<file path="src/rtl/uart_frame_pkg.sv">
// Shared types and constants for the UART byte-stream frame parser.
// Holds the parser state encoding, the error cause codes and the default terminator.
package uart_frame_pkg;

    localparam logic [7:0] DEFAULT_TERMINATOR = 8'h0A;
    localparam int unsigned FRAME_COUNT_W     = 8;
    localparam int unsigned ERR_CODE_W        = 2;

    typedef enum logic [1:0] {
        ST_IDLE    = 2'd0,
        ST_PAYLOAD = 2'd1,
        ST_TERM    = 2'd2,
        ST_RESYNC  = 2'd3
    } frame_state_e;

    typedef enum logic [ERR_CODE_W-1:0] {
        ERR_NONE     = 2'd0,
        ERR_BAD_TERM = 2'd1,
        ERR_TIMEOUT  = 2'd2,
        ERR_BREAK    = 2'd3
    } frame_err_e;

    // The gap timer only runs while a frame is partially assembled.
    function automatic logic in_frame(input frame_state_e st);
        return (st == ST_PAYLOAD) || (st == ST_TERM);
    endfunction

endpackage

</file>
<file path="src/rtl/uart_frame_rx_gap_timer.sv">
// Inter-byte gap timer: counts enabled cycles since the last clear and flags
// the cycle in which the count is about to reach the limit.
module uart_gap_timer #(
    parameter int unsigned CNT_W = 19
) (
    input  logic             i_clk,
    input  logic             i_resetn,
    input  logic             i_clear,
    input  logic             i_enable,
    input  logic [CNT_W-1:0] i_limit,
    output logic             o_expired_c
);

    logic [CNT_W-1:0] cnt_q;
    logic [CNT_W-1:0] cnt_d;

    // Held at zero when disabled; saturates at the limit.
    always_comb begin
        cnt_d = cnt_q;
        if (i_clear || !i_enable) begin
            cnt_d = '0;
        end else if (cnt_q != i_limit) begin
            cnt_d = CNT_W'(cnt_q + CNT_W'(1));
        end
    end

    always_ff @(posedge i_clk or negedge i_resetn) begin
        if (!i_resetn) begin
            cnt_q <= '0;
        end else begin
            cnt_q <= cnt_d;
        end
    end

    // A clear in the same cycle wins, so a late byte is never flagged.
    assign o_expired_c = i_enable && !i_clear && (cnt_q == CNT_W'(i_limit - CNT_W'(1)));

endmodule

</file>
<file path="src/rtl/uart_frame_rx.sv">
// Frame parser behind uart_rx: assembles PAYLOAD_BYTES binary bytes plus a
// terminator into one word, flags bad terminators, gaps and breaks, and resyncs.
module uart_frame_rx
    import uart_frame_pkg::*;
#(
    parameter int unsigned PAYLOAD_BYTES  = 3,
    parameter logic [7:0]  TERMINATOR     = DEFAULT_TERMINATOR,
    parameter int unsigned TIMEOUT_CYCLES = 270000
) (
    input  logic                       i_clk,
    input  logic                       i_resetn,
    input  logic                       i_rx_valid,
    input  logic [7:0]                 i_rx_data,
    input  logic                       i_rx_break,
    output logic [8*PAYLOAD_BYTES-1:0] o_frame_data,
    output logic                       o_frame_valid,
    output logic                       o_frame_error,
    output logic [ERR_CODE_W-1:0]      o_err_code,
    output logic                       o_busy,
    output logic [FRAME_COUNT_W-1:0]   o_frame_count
);

    localparam int unsigned DATA_W = 8 * PAYLOAD_BYTES;
    localparam int unsigned IDX_W  = 3;
    localparam int unsigned CNT_W  = $clog2(TIMEOUT_CYCLES + 1);

    frame_state_e               state_q, state_d;
    logic [IDX_W-1:0]           idx_q, idx_d;
    logic [DATA_W-1:0]          shift_q, shift_d;
    logic [DATA_W-1:0]          data_q, data_d;
    logic                       valid_q, valid_d;
    logic                       error_q, error_d;
    frame_err_e                 err_code_q, err_code_d;
    logic                       busy_q, busy_d;
    logic [FRAME_COUNT_W-1:0]   count_q, count_d;

    logic                       timer_en_c;
    logic                       timer_expired_c;
    logic [DATA_W-1:0]          shifted_c;
    logic [IDX_W-1:0]           idx_inc_c;

    assign timer_en_c = in_frame(state_q);
    assign shifted_c  = DATA_W'({shift_q, i_rx_data});
    assign idx_inc_c  = IDX_W'(idx_q + IDX_W'(1));

    uart_gap_timer #(
        .CNT_W (CNT_W)
    ) u_gap_timer (
        .i_clk       (i_clk),
        .i_resetn    (i_resetn),
        .i_clear     (i_rx_valid),
        .i_enable    (timer_en_c),
        .i_limit     (CNT_W'(TIMEOUT_CYCLES)),
        .o_expired_c (timer_expired_c)
    );

    // Next-state: break beats byte, byte beats timeout.
    always_comb begin
        state_d    = state_q;
        idx_d      = idx_q;
        shift_d    = shift_q;
        data_d     = data_q;
        valid_d    = 1'b0;
        error_d    = 1'b0;
        err_code_d = err_code_q;
        count_d    = count_q;

        if (i_rx_break) begin
            if (state_q != ST_IDLE) begin
                error_d    = 1'b1;
                err_code_d = ERR_BREAK;
                state_d    = ST_IDLE;
                idx_d      = '0;
            end
        end else if (i_rx_valid) begin
            unique case (state_q)
                ST_IDLE: begin
                    shift_d = shifted_c;
                    idx_d   = IDX_W'(1);
                    state_d = (PAYLOAD_BYTES == 1) ? ST_TERM : ST_PAYLOAD;
                end
                ST_PAYLOAD: begin
                    shift_d = shifted_c;
                    idx_d   = idx_inc_c;
                    if (idx_inc_c == IDX_W'(PAYLOAD_BYTES)) begin
                        state_d = ST_TERM;
                    end
                end
                ST_TERM: begin
                    idx_d = '0;
                    if (i_rx_data == TERMINATOR) begin
                        data_d  = shift_q;
                        valid_d = 1'b1;
                        count_d = FRAME_COUNT_W'(count_q + FRAME_COUNT_W'(1));
                        state_d = ST_IDLE;
                    end else begin
                        error_d    = 1'b1;
                        err_code_d = ERR_BAD_TERM;
                        state_d    = ST_RESYNC;
                    end
                end
                ST_RESYNC: begin
                    if (i_rx_data == TERMINATOR) begin
                        state_d = ST_IDLE;
                    end
                end
                default: state_d = ST_IDLE;
            endcase
        end else if (timer_expired_c) begin
            error_d    = 1'b1;
            err_code_d = ERR_TIMEOUT;
            state_d    = ST_IDLE;
            idx_d      = '0;
        end

        busy_d = (state_d != ST_IDLE);
    end

    always_ff @(posedge i_clk or negedge i_resetn) begin
        if (!i_resetn) begin
            state_q    <= ST_IDLE;
            idx_q      <= '0;
            shift_q    <= '0;
            data_q     <= '0;
            valid_q    <= 1'b0;
            error_q    <= 1'b0;
            err_code_q <= ERR_NONE;
            busy_q     <= 1'b0;
            count_q    <= '0;
        end else begin
            state_q    <= state_d;
            idx_q      <= idx_d;
            shift_q    <= shift_d;
            data_q     <= data_d;
            valid_q    <= valid_d;
            error_q    <= error_d;
            err_code_q <= err_code_d;
            busy_q     <= busy_d;
            count_q    <= count_d;
        end
    end

    assign o_frame_data  = data_q;
    assign o_frame_valid = valid_q;
    assign o_frame_error = error_q;
    assign o_err_code    = err_code_q;
    assign o_busy        = busy_q;
    assign o_frame_count = count_q;

endmodule
</file>
<file path="config.mk">
export PLATFORM = asap7
export DESIGN_NAME = uart_frame_rx
export DESIGN_NICKNAME = d
export VERILOG_FILES = /design/src/rtl/uart_frame_pkg.sv /design/src/rtl/uart_frame_rx_gap_timer.sv /design/src/rtl/uart_frame_rx.sv
export SDC_FILE = /design/constraint.sdc
export NUM_CORES = 1
export LEC_CHECK = 0
export BUFFER_PORTS_ARGS = -buffer_cell BUFx4_ASAP7_75t_R
export CORE_MARGIN = 0.5
export CORE_UTILIZATION = 53
export CORNER = WC
export CTS_CLUSTER_DIAMETER = 30
export DETAILED_ROUTE_END_ITERATION = 8
export PLACE_DENSITY = 0.74
export SYNTH_ARGS = -nofsm -noshare
export SYNTH_HDL_FRONTEND = slang
export SYNTH_SLANG_ARGS = --single-unit
</file>
<file path="constraint.sdc">
# times in ps, capacitances in fF
create_clock -name i_clk -period 450 [get_ports i_clk]
set_input_delay 90 -clock i_clk [delete_from_list [all_inputs] [get_ports i_clk]]
set_output_delay 90 -clock i_clk [all_outputs]
set_load 1 [all_outputs]
</file>
* Word level (Yosys, flattened, before mapping)
Cells that the tools add are included.
** Word-level totals
- Output and inout bits :: 37
- Word-level logic and storage cells :: 72
- Input port bits :: 12
- Register bits after elaboration :: 85
** Operators by class
- Equality and inequality tests :: 11
- Add/subtract/negate cells :: 3
- Reductions and logical operators :: 16
- Bitwise operators :: 1
- Muxes and demuxes :: 31
** Operators with widths (number)
- $mux W19 :: 2
- $mux W2 :: 13
- $add A19 B1 Y19 const B :: 1
- $eq A19 B19 Y1 const B :: 1
- $ne A19 B19 Y1 const B :: 1
- $mux W3 :: 4
- $mux W1 :: 10
- $pmux W3 S3 :: 1
- $add A8 B1 Y8 const B :: 1
- $eq A8 B4 Y1 const B :: 1
- $pmux W2 S4 :: 1
- $reduce_and A4 Y1 :: 2
- $reduce_and A3 Y1 :: 2
- $reduce_bool A2 Y1 :: 3
- $ne A5 B1 Y1 const B :: 1
- $eq A2 B2 Y1 const B :: 2
- $add A3 B1 Y3 const B :: 1
- $eq A3 B2 Y1 const B :: 1
- $ne A3 B1 Y1 const B :: 1
- $ne A3 B3 Y1 const B :: 1
- $reduce_bool A3 Y1 :: 1
- $eq A2 B1 Y1 const B :: 1
- $logic_and A1 B1 Y1 :: 2
- $logic_not A1 Y1 :: 2
- other kinds (5) :: 6

* Depth between registers and ports, before layout
Gate-level depths: netlist (run 1).
- Depth in word-level cells :: 8
- Depth in mapped cells :: 7
- Mapped depth without buffers :: 5

* Modules after synthesis
Synthesis (run 1) repeated with hierarchy kept, for this count alone.
** Unflattened totals
- Cells, all modules :: 458
- Area, all modules :: 68.103 µm²
** By module, submodules not included
- uart_frame_rx :: area each 44.090 µm², cells each 282, times used 1
- uart_gap_timer :: area each 24.013 µm², cells each 176, times used 1

* Worst setup path after synthesis (run 1)
Ideal clock, no wire load.
- Path type :: register -> register
- From :: register u_gap_timer.cnt_q[0]
- To :: register u_gap_timer.cnt_q[14]
- Path slack :: -38.9 ps
- Data arrival time :: 454.9 ps
- Stages on the path, launching flop included :: 8
- Buffers on the path :: 2
- Setup time :: 34.0 ps
- Cell sequence :: DFFASRHQNx1 OR4x1 BUFx3 OR4x1 BUFx3 OR3x1 XOR2x2 AND2x2
** On the way
- Longest elaborated chain between the ends :: 3
- Elaborated cells between the ends (all ways) :: 5
- Those cells by class :: add/sub: 1; eq/ne: 1; mux: 2; reduce/logical: 1
** RTL lines
- start, declared :: RTL line uart_frame_rx_gap_timer.sv:14 : logic [CNT_W-1:0] cnt_q;
- start signal, assigned :: RTL line uart_frame_rx_gap_timer.sv:31 : cnt_q <= cnt_d;
- $add A19 B1 Y19 :: RTL line uart_frame_rx_gap_timer.sv:23 : cnt_d = CNT_W'(cnt_q + CNT_W'(1));
- $mux W19 :: RTL line uart_frame_rx_gap_timer.sv:22 : end else if (cnt_q != i_limit) begin
- $mux W19 :: RTL line uart_frame_rx_gap_timer.sv:20 : if (i_clear || !i_enable) begin
Several ways; a longest one is shown, not always the timed one. The select of a mux whose other input is x is not followed.
A chain may end at the register's enable or synchronous reset.

* Final worst setup path (run 1)
- From :: register u_gap_timer.cnt_q[2]
- To :: register u_gap_timer.cnt_q[17]
The elaborated chain is that of the path after synthesis.

==> summary.txt, run 1 <==
Timing
  – Tmin final: 444 ps
  – Clock skew: 10.0 ps
  – Final setup vio count: 0
  – Max-slew violation count: 0
  – Max Clock Freq: 2250 MHz
  – Worst rel slew slack: 0.438
  – RSZ-0062 raised after global routing: true
  – Setup TNS: 0 ps
  – Worst slew pin tran: 180 ps
  – Final Cycle Share: 0.986
  – Final Hold Violating Endpoints: 0

Logic synthesis
  – Async set-reset flop share out of synthesis: 1.00
  – Area contributors post-synth: DFFASRHQNx1 (55%), AOI21x1 (8.6%), AND2x2 (7.1%)
  – Yosys reg bits: 85
  – Cell Area, Synth: 58.2 sq um
  – Top cell type by total area after synthesis: DFFASRHQNx1
  – Gate Count Post-Synth: 369
  – Post-synth top cells: DFFASRHQNx1 (85), AND2x2 (47), INVx1 (47)
  – Sequential-to-total area share from yosys stat: 0.554
  – Xor/xnor share of the synthesized area: 0.0313
  – Top-area cell type share of the netlist area: 0.554
  – Post-synthesis simple-gate area fraction: 0.200
  – Post-synth cell types: 31
  – Most common cell in the netlist: DFFASRHQNx1
  – Synth Warn #: 1
  – Compound-Gate Fraction of Synth Area: 0.151
  – Post-synthesis adder-cell area fraction: 0
  – Top FF cell, synth: DFFASRHQNx1
  – Largest family of logic cells by synthesized area: simple AND/OR/NAND/NOR gates
  – Syn Area/Cell: 0.158 sq um

Clocking
  – Root Driver: BUFx2
  – Skew-Pair Late Insertion Delay: 99 ps
  – H-Tree Depth: 3
  – CTS Buffer Depth: 2
  – Clock sink total: 85
  – Hold-fix buffers, CTS: 0
  – TritonCTS clock tree: done
  – Worst-path clk slew: 60 ps
  – Cts bufs inserted: 9

GRT
  – Total grt overflow: 0
  – Largest net degree at the start of global routing: 48
  – Total track usage: 0.0933
  – First-pass GRT wire length: 1.61 mm
  – Vias in the first global route: 3535

Finish
  – Final net count: 537
  – # diodes: 0
  – Share of layout cells above drive strength 1: 0.307
  – Fin cells: 604
  – Area grow syn2layout: 22.7%

Worst setup path
  – Max FO, Critical Path: 5
  – Setup CP Type: register to register
  – Crit path DAT: 514 ps
  – Critical path required time: 520 ps
  – Crit path launch type: register
  – CP endpoint kind: register

Routing
  – DR iter-0 viols: 153
  – Drt pass-1 iters: 2
  – Final antenna-violating net count: 0
  – Via Count: 3668
  – Final WL: 922 um
  – # DRC: 0
  – Mean routed wirelength per cell: 1.53 um
  – Vias/cell: 6.07

Run status
  – Status: finished clean

Placement
  – DPL Wire Length: 687 um
  – Placed Cells: 587
  – PortBufs: 48
  – Routability congestion estimate: 0.539

Die
  – Die Span X: 11.5 um
  – Full die area: 132 sq um
  – Core ar.: 107 sq um
  – Die height: 11.5 um
  – IO Count: 49
  – Initial Util: 0.544
  – Rows: 38

Power
  – Clock share of power: 0.299
  – Net Sw Power: 0.0885 mW
  – Switching portion of total power: 0.306
  – Leak pwr: 772 nW
  – Comb pwr share: 0.144
  – Peak supply drop: 0.00262 V
  – Pwr/cell area: 4050 mW/mm^2
  – Internal: 0.200 mW
  – Sequential power share: 0.557

Worst hold path
  – Min-delay worst type: input pin to async pin

Run
  – Max Cap Viol: 0
==> worst paths after layout <==
| check | startpoint | end | slack, ps | cells after the start |
|---|---|---|---|---|
| setup / recovery | u_gap_timer.cnt_q[2] | u_gap_timer.cnt_q[17] | 6 | 6 |
| min in group i_clk | i_rx_data[1] | shift_q[1] | 24 | 2 |
| hold / removal | i_resetn | idx_q[1] | 11 | 1 |
| max in group asynchronous | i_resetn | u_gap_timer.cnt_q[6] | 299 | 2 |
| setup reg to reg | u_gap_timer.cnt_q[2] | u_gap_timer.cnt_q[17] | 6 | 6 |
| hold reg to reg | shift_q[21] | o_frame_data[21] | 84 | 1 |
==> sequential cells by signal, summed over array words and instances, names as in the netlist <==
register	count
idx_q	3
o_busy	1
o_err_code	2
o_frame_count	8
o_frame_data	24
o_frame_error	1
o_frame_valid	1
shift_q	24
state_q	2
u_gap_timer.cnt_q	19
==> power by group through the flow <==
stage               sequential, mW  combinational, mW  clock, mW
global placement             0.165             0.0406          0
detailed placement           0.166             0.0411          0
CTS                          0.161             0.0413     0.0875
finish                       0.161             0.0416     0.0865
global route                 0.162             0.0442     0.0934
floorplan                    0.164             0.0306          0
==> repair_timing <==
action                                  in CTS  in global routing
setup buffers                                1                  2
gates resized for setup                      0                  0
pin swaps                                    1                  3
endpoints found under the setup margin       1                  4
==> stage by stage <==
stage          cell area [sq um]  power [mW]  worst slack, ps  utilization  hold WS (ps)
2_1_floorplan               61.9       0.195            -35.0            -          61.8
3_3_place_gp                69.9       0.206            -32.7        0.654          87.4
3_5_place_dp                69.9       0.207            -37.8        0.654          88.1
4_1_cts                     71.3       0.290             5.98        0.666          12.5
5_1_grt                     71.4       0.300            -4.86        0.668          3.53
6_report                    71.4       0.289             6.46        0.668          11.0
==> placed cells by master, fill, tap and decap left out, types with 4 or more instances in the layout <==
cell          n
NOR2x1       12
OR4x1        10
XNOR2x1       4
OA21x2        4
BUFx2        34
INVx1        47
BUFx3         4
NAND2x1      12
OR3x1        17
XNOR2x2       4
AND3x1       18
TIEHIx1      85
BUFx6f        4
AOI21x1      43
DFFASRHQNx1  85
OAI21x1      12
AND2x2       47
OR2x2         5
AO21x1        9
AO32x1        4
BUFx4        48
==> per-layer routing <==
metal  up-vias  global-route usage  wire length, um
M2        2012               0.215              339
M7           -                   0                0
M3         188               0.183              469
M5           0              0.0314               31
M6           0                   0                0
M1        1423                   -                -
M4          45              0.0322               82
==> final cells by class <==
class	instances	area, sq um
tie	85	3.72
timing repair buffer	80	7.63
clock buffer	13	1.18
fill	574	35.5
tap	76	2.22
sequential	85	32.2
inverter	48	2.13
clock inverter	1	0.0729
multi-input combinational	216	22.2
==> cells by family (layout without fill, tap and decap cells) <==
family / after synthesis / after routing
buffers and inverters: 67 / 142
and+or+nand+nor: 128 / 128
xor gates and xnor gates: 11 / 11
DFF: 85 / 85
AOI/OAI and AO/OA: 77 / 77
other: 1 / 85
==> critical path, cell delays in order, from the launching register on <==
cell         delay [ps]
DFFASRHQNx1         104
OR4x1                77
OR4x1                81
BUFx3                40
OR3x1                51
NAND2x1              20
AND3x1               39
Power figures use the tool's default switching activity.
==> inputs of run 2 (changes only) <==
- GPL_TIMING_DRIVEN: not set -> 0
- PLACE_DENSITY: 0.74 -> 0.75
==> summary.txt, run 2 (synthesis gave the netlist of run 1 again) <==
Placement
  – PortBufs: 48 (unchanged)
  – Placed Cells: 577 (-1.7%)
  – Pre-CTS setup slack: -70.8 ps (-33.0 ps)
  – Placement Cell Area: 69.1 sq um (-1.2%)
  – DPL Wire Length: 658 um (-4.2%)
  – Routability congestion estimate: 0.518 (-3.8%)

Routing
  – Final WL: 957 um (+3.8%)
  – Via Count: 3826 (+4.3%)
  – # DRC: 0 (unchanged)
  – DR iter-0 viols: 78 (-49%)
  – Mean routed wirelength per cell: 1.57 um (+2.9%)
  – Vias/cell: 6.28 (+3.5%)
  – Final antenna-violating net count: 0 (unchanged)
  – Drt pass-1 iters: 2 (unchanged)

Timing
  – Max Clock Freq: 2190 MHz (-2.9%)
  – Worst slew pin tran: 172 ps (-7.78 ps)
  – Tmin final: 457 ps (+13.4 ps)
  – Clock skew: 10.5 ps (+0.452 ps)
  – Max-slew violation count: 0 (unchanged)
  – Final Cycle Share: 1.02 (+0.0297)
  – RSZ-0062 raised after global routing: true
  – Worst setup margin: -6.91 ps (-13.4 ps)
  – Worst rel slew slack: 0.462 (+0.0243)
  – Final Hold Violating Endpoints: 0 (unchanged)
  – Final setup vio count: 1 (+1)

Finish
  – Final net count: 542 (+0.93%)
  – Fin cells: 609 (+0.83%)
  – Most frequent cells in the layout: DFFASRHQNx1 (85), TIEHIx1 (85), BUFx4 (48)
  – Fill count: 579 (+0.87%)
  – # diodes: 0 (unchanged)
  – Share of layout cells above drive strength 1: 0.313 (+0.00650)
  – Area grow syn2layout: 24.0%
  – Post-route cell area: 72.2 sq um (+1.1%)

Power
  – Peak supply drop: 0.00213 V (-19%)
  – Total power: 0.294 mW (+1.7%)
  – Pwr/cell area: 4070 mW/mm^2 (+0.57%)
  – Leak pwr: 784 nW (+1.6%)

GRT
  – Total track usage: 0.0915 (-0.00175)
  – Total grt overflow: 0 (unchanged)
  – Vias in the first global route: 3573 (+1.1%)
  – Grt M3 use: 0.189 (+0.00528)
  – Grt M2 use: 0.213 (-0.00181)
  – M4 GRT Util: 0.0190 (-0.0132)
  – Global route hottest layer: M2
  – Largest net degree at the start of global routing: 86 (+79%)
  – First-pass GRT wire length: 1.60 mm (-0.87%)

Worst setup path
  – Slowest cell on crit path: DFFASRHQNx1
  – Crit path DAT: 530 ps (+17 ps)
  – Cell Chain, Critical Path: BUFx3 > OR3x1 > OR4x1 > BUFx6f > OR3x1 > XOR2x2 > AND2x2
  – Critical path required time: 523 ps (+3 ps)
  – Max FO, Critical Path: 5 (unchanged)
  – Critical Path Max Stage Delay: 101 ps (-3 ps)
  – Crit path launch type: register
  – CP endpoint kind: register
  – Cell mode on critical path: OR3x1
  – Setup CP Type: register to register

Run
  – Max Cap Viol: 0 (unchanged)

Die
  – Rows: 38 (unchanged)
  – Full die area: 132 sq um (unchanged)
  – Core ar.: 107 sq um (unchanged)
  – Die Span X: 11.5 um (unchanged)
  – Initial Util: 0.544 (unchanged)
  – Die height: 11.5 um (unchanged)
  – IO Count: 49 (unchanged)

Clocking
  – Root Driver: BUFx2
  – H-Tree Depth: 3 (unchanged)
  – Skew-Pair Late Insertion Delay: 99 ps (about the same)
  – TritonCTS clock tree: done
  – Clock sink total: 85 (unchanged)
  – Worst-path clk slew: 60 ps (about the same)
  – Cts bufs inserted: 9 (unchanged)
  – CTS Buffer Depth: 2 (unchanged)

Worst hold path
  – Min-delay worst type: input pin to async pin

Run status
  – Failing checks: negative setup slack
  – Status: finished with violations
==> run 2: routing by layer <==
layer | wire, um | up-vias
M7 | 0 | -
M6 | 0 | 0
M5 | 30 | 0
M4 | 59 | 42
M3 | 508 | 192
M2 | 358 | 2159
M1 | - | 1433
==> run 2: timing repair <==
action                                  CTS  global route
gates cloned                              0             0
setup buffers                             8             8
endpoints found under the setup margin   12            11
pin swaps                                 6             5
resized for setup                         2             1
hold buffers                              0             1
hold endpoints to repair                  0            20
==> run 2: metrics by stage <==
stage	hold WS [ps]	util	TNS, ps
2_1_floorplan	61.8	-	-60.0
3_3_place_gp	87.5	0.646	-1855
3_5_place_dp	88.8	0.646	-1922
4_1_cts	19.3	0.664	-17.3
5_1_grt	8.27	0.675	-15.6
6_report	14.8	0.675	-6.91
==> run 2: worst paths after layout <==
path / slack, ps / endpoint / depth (start not counted) / from
setup / recovery: -7 / u_gap_timer.cnt_q[14] / 7 / u_gap_timer.cnt_q[4]
hold / removal: 15 / o_err_code[1] / 2 / i_resetn
setup reg to reg: -7 / u_gap_timer.cnt_q[14] / 7 / u_gap_timer.cnt_q[4]
hold reg to reg: 78 / o_frame_data[4] / 1 / shift_q[4]
max in group asynchronous: 323 / shift_q[19] / 3 / i_resetn
min in group i_clk: 24 / shift_q[1] / 2 / i_rx_data[1]
==> run 2: critical path, delay by kind of cell, from the launching register on <==
| kind | cells | cell delay (ps) |
|---|---|---|
| flops | 1 | 101 |
| xor+xnor | 1 | 56 |
| simple gates | 4 | 206 |
| buf+inv | 2 | 71 |
==> run 2: area by class of cell <==
class                           count  area (sq um)  share of cell area
Tie cell                           85          3.72              0.0515
Clock buffer                       11          1.06              0.0147
Sequential cell                    85          32.2               0.446
Inverter                           48          2.13              0.0295
Tap cell                           76          2.22              0.0307
Buffer                             18          1.57              0.0218
Multi-Input combinational cell    216          22.2               0.308
Clock inverter                      3         0.233             0.00323
Timing Repair Buffer               67          6.79              0.0941
==> run 2: report_power, final <==
group	total, mW	leakage [nW]	switching (mW)	internal (mW)
combinational	0.0432	553	0.0227	0.0199
sequential	0.161	211	0.0127	0.148
clock	0.0897	20.5	0.0568	0.0329
==> inputs of run 3 (changes only) <==
- CORE_UTILIZATION: 53 -> 54
- SYNTH_HIERARCHICAL: not set -> 1
- SYNTH_MINIMUM_KEEP_SIZE: not set -> 0
==> summary.txt, run 3 <==
Power
  – Leak pwr: 1040 nW (+32%)
  – Sequential power share: 0.481 (-0.067)
  – Comb pwr share: 0.182 (+0.035)
  – Switching portion of total power: 0.319 (+0.00504)
  – Internal: 0.198 mW (-1.6%)
  – Clock share of power: 0.337 (+0.032)
  – Net Sw Power: 0.0930 mW (+0.88%)
  – Pwr/cell area: 3330 mW/mm^2 (-18%)
  – Peak supply drop: 0.00258 V (+21%)

Logic synthesis
  – Async set-reset flop share out of synthesis: 1.00 (unchanged)
  – Yosys reg bits: 85 (unchanged)
  – Syn Area/Cell: 0.149 sq um (-5.7%)
  – Cell Area, Synth: 68.1 sq um (+17%)
  – Post-synth top cells: DFFASRHQNx1 (85), INVx1 (52), NAND2x1 (41)
  – Post-synth cell types: 37 (+19%)
  – Gate Count Post-Synth: 458 (+24%)
  – Top FF cell, synth: DFFASRHQNx1
  – Most common cell in the netlist: DFFASRHQNx1
  – Area contributors post-synth: DFFASRHQNx1 (47%), NAND2x1 (5.3%), XOR2x2 (5.2%)
  – Sequential-to-total area share from yosys stat: 0.473 (-0.0805)
  – Top cell type by total area after synthesis: DFFASRHQNx1
  – Synth Warn #: 33 (+32)
  – Top-area cell type share of the netlist area: 0.473 (-0.0805)

Worst setup path
  – FF-to-FF Start: u_gap_timer/cnt_q[3]
  – CP delay by family, top: simple AND/OR/NAND/NOR gates
  – Reg2reg end: idx_q[2]
  – Max FO, Critical Path: 4 (-1)
  – Crit path DAT: 670 ps (+139 ps)
  – R2R Setup Slk: -156 ps (-149 ps)
  – Critical Path Max Stage Delay: 117 ps (+16 ps)
  – CP startpoint: u_gap_timer/cnt_q[3]
  – Reg2Reg Depth: 10 (+3)
  – CP Depth: 10 (+3)
  – Crit path capture: idx_q[2]
  – CP endpoint kind: register
  – Slowest cell on crit path: DFFASRHQNx1
  – Crit path launch type: register
  – Cell Chain, Critical Path: XOR2x2 > XNOR2x2 > AND5x1 > AND5x1 > AND4x2 > OR2x2 > OA31x2 > OA211x2 > XNOR2x2 > AND2x2
  – Critical path required time: 514 ps (-9 ps)
  – Setup CP Type: register to register
  – Buf/Inv on CP: 0 (-2)

Routing
  – M3 wire length: 646 um (+27%)
  – Via Count: 4748 (+24%)
  – DR iter-0 viols: 79 (+1.3%)
  – Drt pass-1 iters: 4 (+2)
  – Mean routed wirelength per cell: 1.55 um (-1.2%)
  – M4 wire len: 85 um (+44%)
  – # DRC: 0 (unchanged)
  – Vias/cell: 6.05 (-3.7%)
  – Final antenna-violating net count: 0 (unchanged)
  – Final WL: 1.22 mm (+27%)
  – M2 wire length: 433 um (+21%)

GRT
  – Total track usage: 0.104 (+0.0125)
  – Largest net degree at the start of global routing: 86 (unchanged)
  – Vias in the first global route: 4419 (+24%)
  – Total grt overflow: 0 (unchanged)
  – First-pass GRT wire length: 2.00 mm (+25%)

Die
  – Rows: 41 (+7.9%)
  – Die height: 12.2 um (+6.5%)
  – IO Count: 49 (unchanged)
  – Full die area: 150 sq um (+14%)
  – Initial Util: 0.550 (+0.00606)
  – Die Span X: 12.2 um (+6.5%)
  – Core ar.: 124 sq um (+16%)

Timing
  – Worst setup margin: -156 ps (-149 ps)
  – Clock skew: 6.63 ps (-3.87 ps)
  – Tmin final: 606 ps (+149 ps)
  – Max-slew violation count: 0 (unchanged)
  – Worst slew pin tran: 101 ps (-71.4 ps)
  – RSZ-0062 raised after global routing: true
  – Worst rel slew slack: 0.685 (+0.223)
  – Final setup vio count: 28 (+27)
  – Hold WS: 26.6 ps (+11.8 ps)
  – Max Clock Freq: 1650 MHz (-25%)
  – Final Cycle Share: 1.35 (+0.330)
  – Final Hold Violating Endpoints: 0 (unchanged)

Finish
  – Most frequent cells in the layout: TIEHIx1 (112), DFFASRHQNx1 (85), BUFx4 (56)
  – Area of the multi-input gates: 31.4 sq um (+41%)
  – Final net count: 711 (+31%)
  – Reg area: 32.2 sq um (unchanged)
  – Post-route cell area: 87.6 sq um (+21%)
  – Share of layout cells above drive strength 1: 0.341 (+0.0281)
  – Fill count: 654 (+13%)
  – Most common cell after layout, fill and taps aside: TIEHIx1
  – # diodes: 0 (unchanged)
  – Area grow syn2layout: 28.6%

Placement
  – Routability congestion estimate: 0.542 (+4.5%)
  – PortBufs: 47 (-2.1%)
  – DPL Wire Length: 855 um (+30%)
  – Placement Cell Area: 82.3 sq um (+19%)

Worst hold path
  – Min-delay worst type: input pin to async pin

Clocking
  – Root Driver: BUFx4
  – CTS Buffer Depth: 2 (unchanged)
  – Worst-path clk slew: 37 ps (-23 ps)
  – H-Tree Depth: 3 (unchanged)
  – Skew-Pair Late Insertion Delay: 94 ps (-5 ps)
  – Clock sink total: 85 (unchanged)
  – TritonCTS clock tree: done
  – Cts bufs inserted: 9 (unchanged)

Run status
  – Failing checks: negative setup slack
  – Status: finished with violations

Run
  – Max Cap Viol: 0 (unchanged)
run 3: changes by cell type after synthesis, moves of 6 or more:
cell	change
NAND2x1	+29
AOI21x1	-27
OA21x2	+22
AND2x2	-20
XOR2x2	+19
XNOR2x2	+10
BUFx2	+8
AND4x1	+6
run 3: logic make-up after synthesis:
group                     Yosys count  synth area share
other                               3           0.00193
AOI/OAI and AO/OA                  81             0.131
xor gates and xnor gates           41            0.0976
and+or+nand+nor                   168             0.229
buffers and inverters              80            0.0677
DFF                                85             0.473
run 3: repair_timing:
item                                   4_1_cts  5_1_grt
gates resized for setup                     10       20
gates cloned                                 2        0
setup endpoints to repair                   28       45
pin swaps                                    5       19
hold buffers                                 0        1
endpoints found under the hold margin        0        4
setup buffers                               20       15
run 3: worst min-delay path by stage:
| stage | startpoint | end | slack [ps] | depth (start not counted) |
|---|---|---|---|---|
| 2_1_floorplan | i_resetn | idx_q[0] | 62 | 0 |
| 3_3_place_gp | o_err_code[1] | o_err_code[1] | 81 | 1 |
| 3_5_place_dp | o_err_code[1] | o_err_code[1] | 82 | 1 |
| 4_1_cts | i_rx_data[6] | shift_q[6] | 34 | 2 |
| 5_1_grt | i_resetn | o_err_code[1] | 20 | 2 |
| 6_report | i_resetn | o_err_code[1] | 27 | 2 |
run 3: layout make-up:
class / count / share of cell area
tap: 82 / 0.0273
tie: 153 / 0.0764
clock inverter: 1 / 0.000833
multi-input combinational: 290 / 0.359
inverter: 53 / 0.0270
clock buffer: 14 / 0.0162
buffer: 21 / 0.0265
sequential: 85 / 0.368
timing repair buffer: 86 / 0.0987
run 3: power by group through the flow:
| stage | Sequential [mW] | Combinational (mW) | Clock [mW] |
|---|---|---|---|
| global route | 0.141 | 0.0563 | 0.106 |
| CTS | 0.141 | 0.0504 | 0.0995 |
| finish | 0.140 | 0.0533 | 0.0983 |
| floorplan | 0.142 | 0.0398 | 0 |
| detailed placement | 0.144 | 0.0492 | 0 |
| global placement | 0.144 | 0.0487 | 0 |
run 3: layer usage:
metal  vias to the layer above  track usage
M6                           0            0
M3                         223        0.213
M7                           -            0
M4                          54       0.0235
M5                           2       0.0458
M1                        1836            -
M2                        2633        0.231
run 3: through the flow:
| step | TNS [ps] | setup slack (ps) | cells | total power [mW] | util |
|---|---|---|---|---|---|
| finish | -1949 | -156 | 785 | 0.292 | 0.708 |
| detailed placement | -2619 | -181 | 737 | 0.193 | 0.665 |
| CTS | -2133 | -159 | 773 | 0.290 | 0.693 |
| floorplan | -1095 | -146 | 608 | 0.182 | - |
| global placement | -2359 | -178 | 737 | 0.192 | 0.665 |
| global route | -2215 | -166 | 785 | 0.303 | 0.708 |
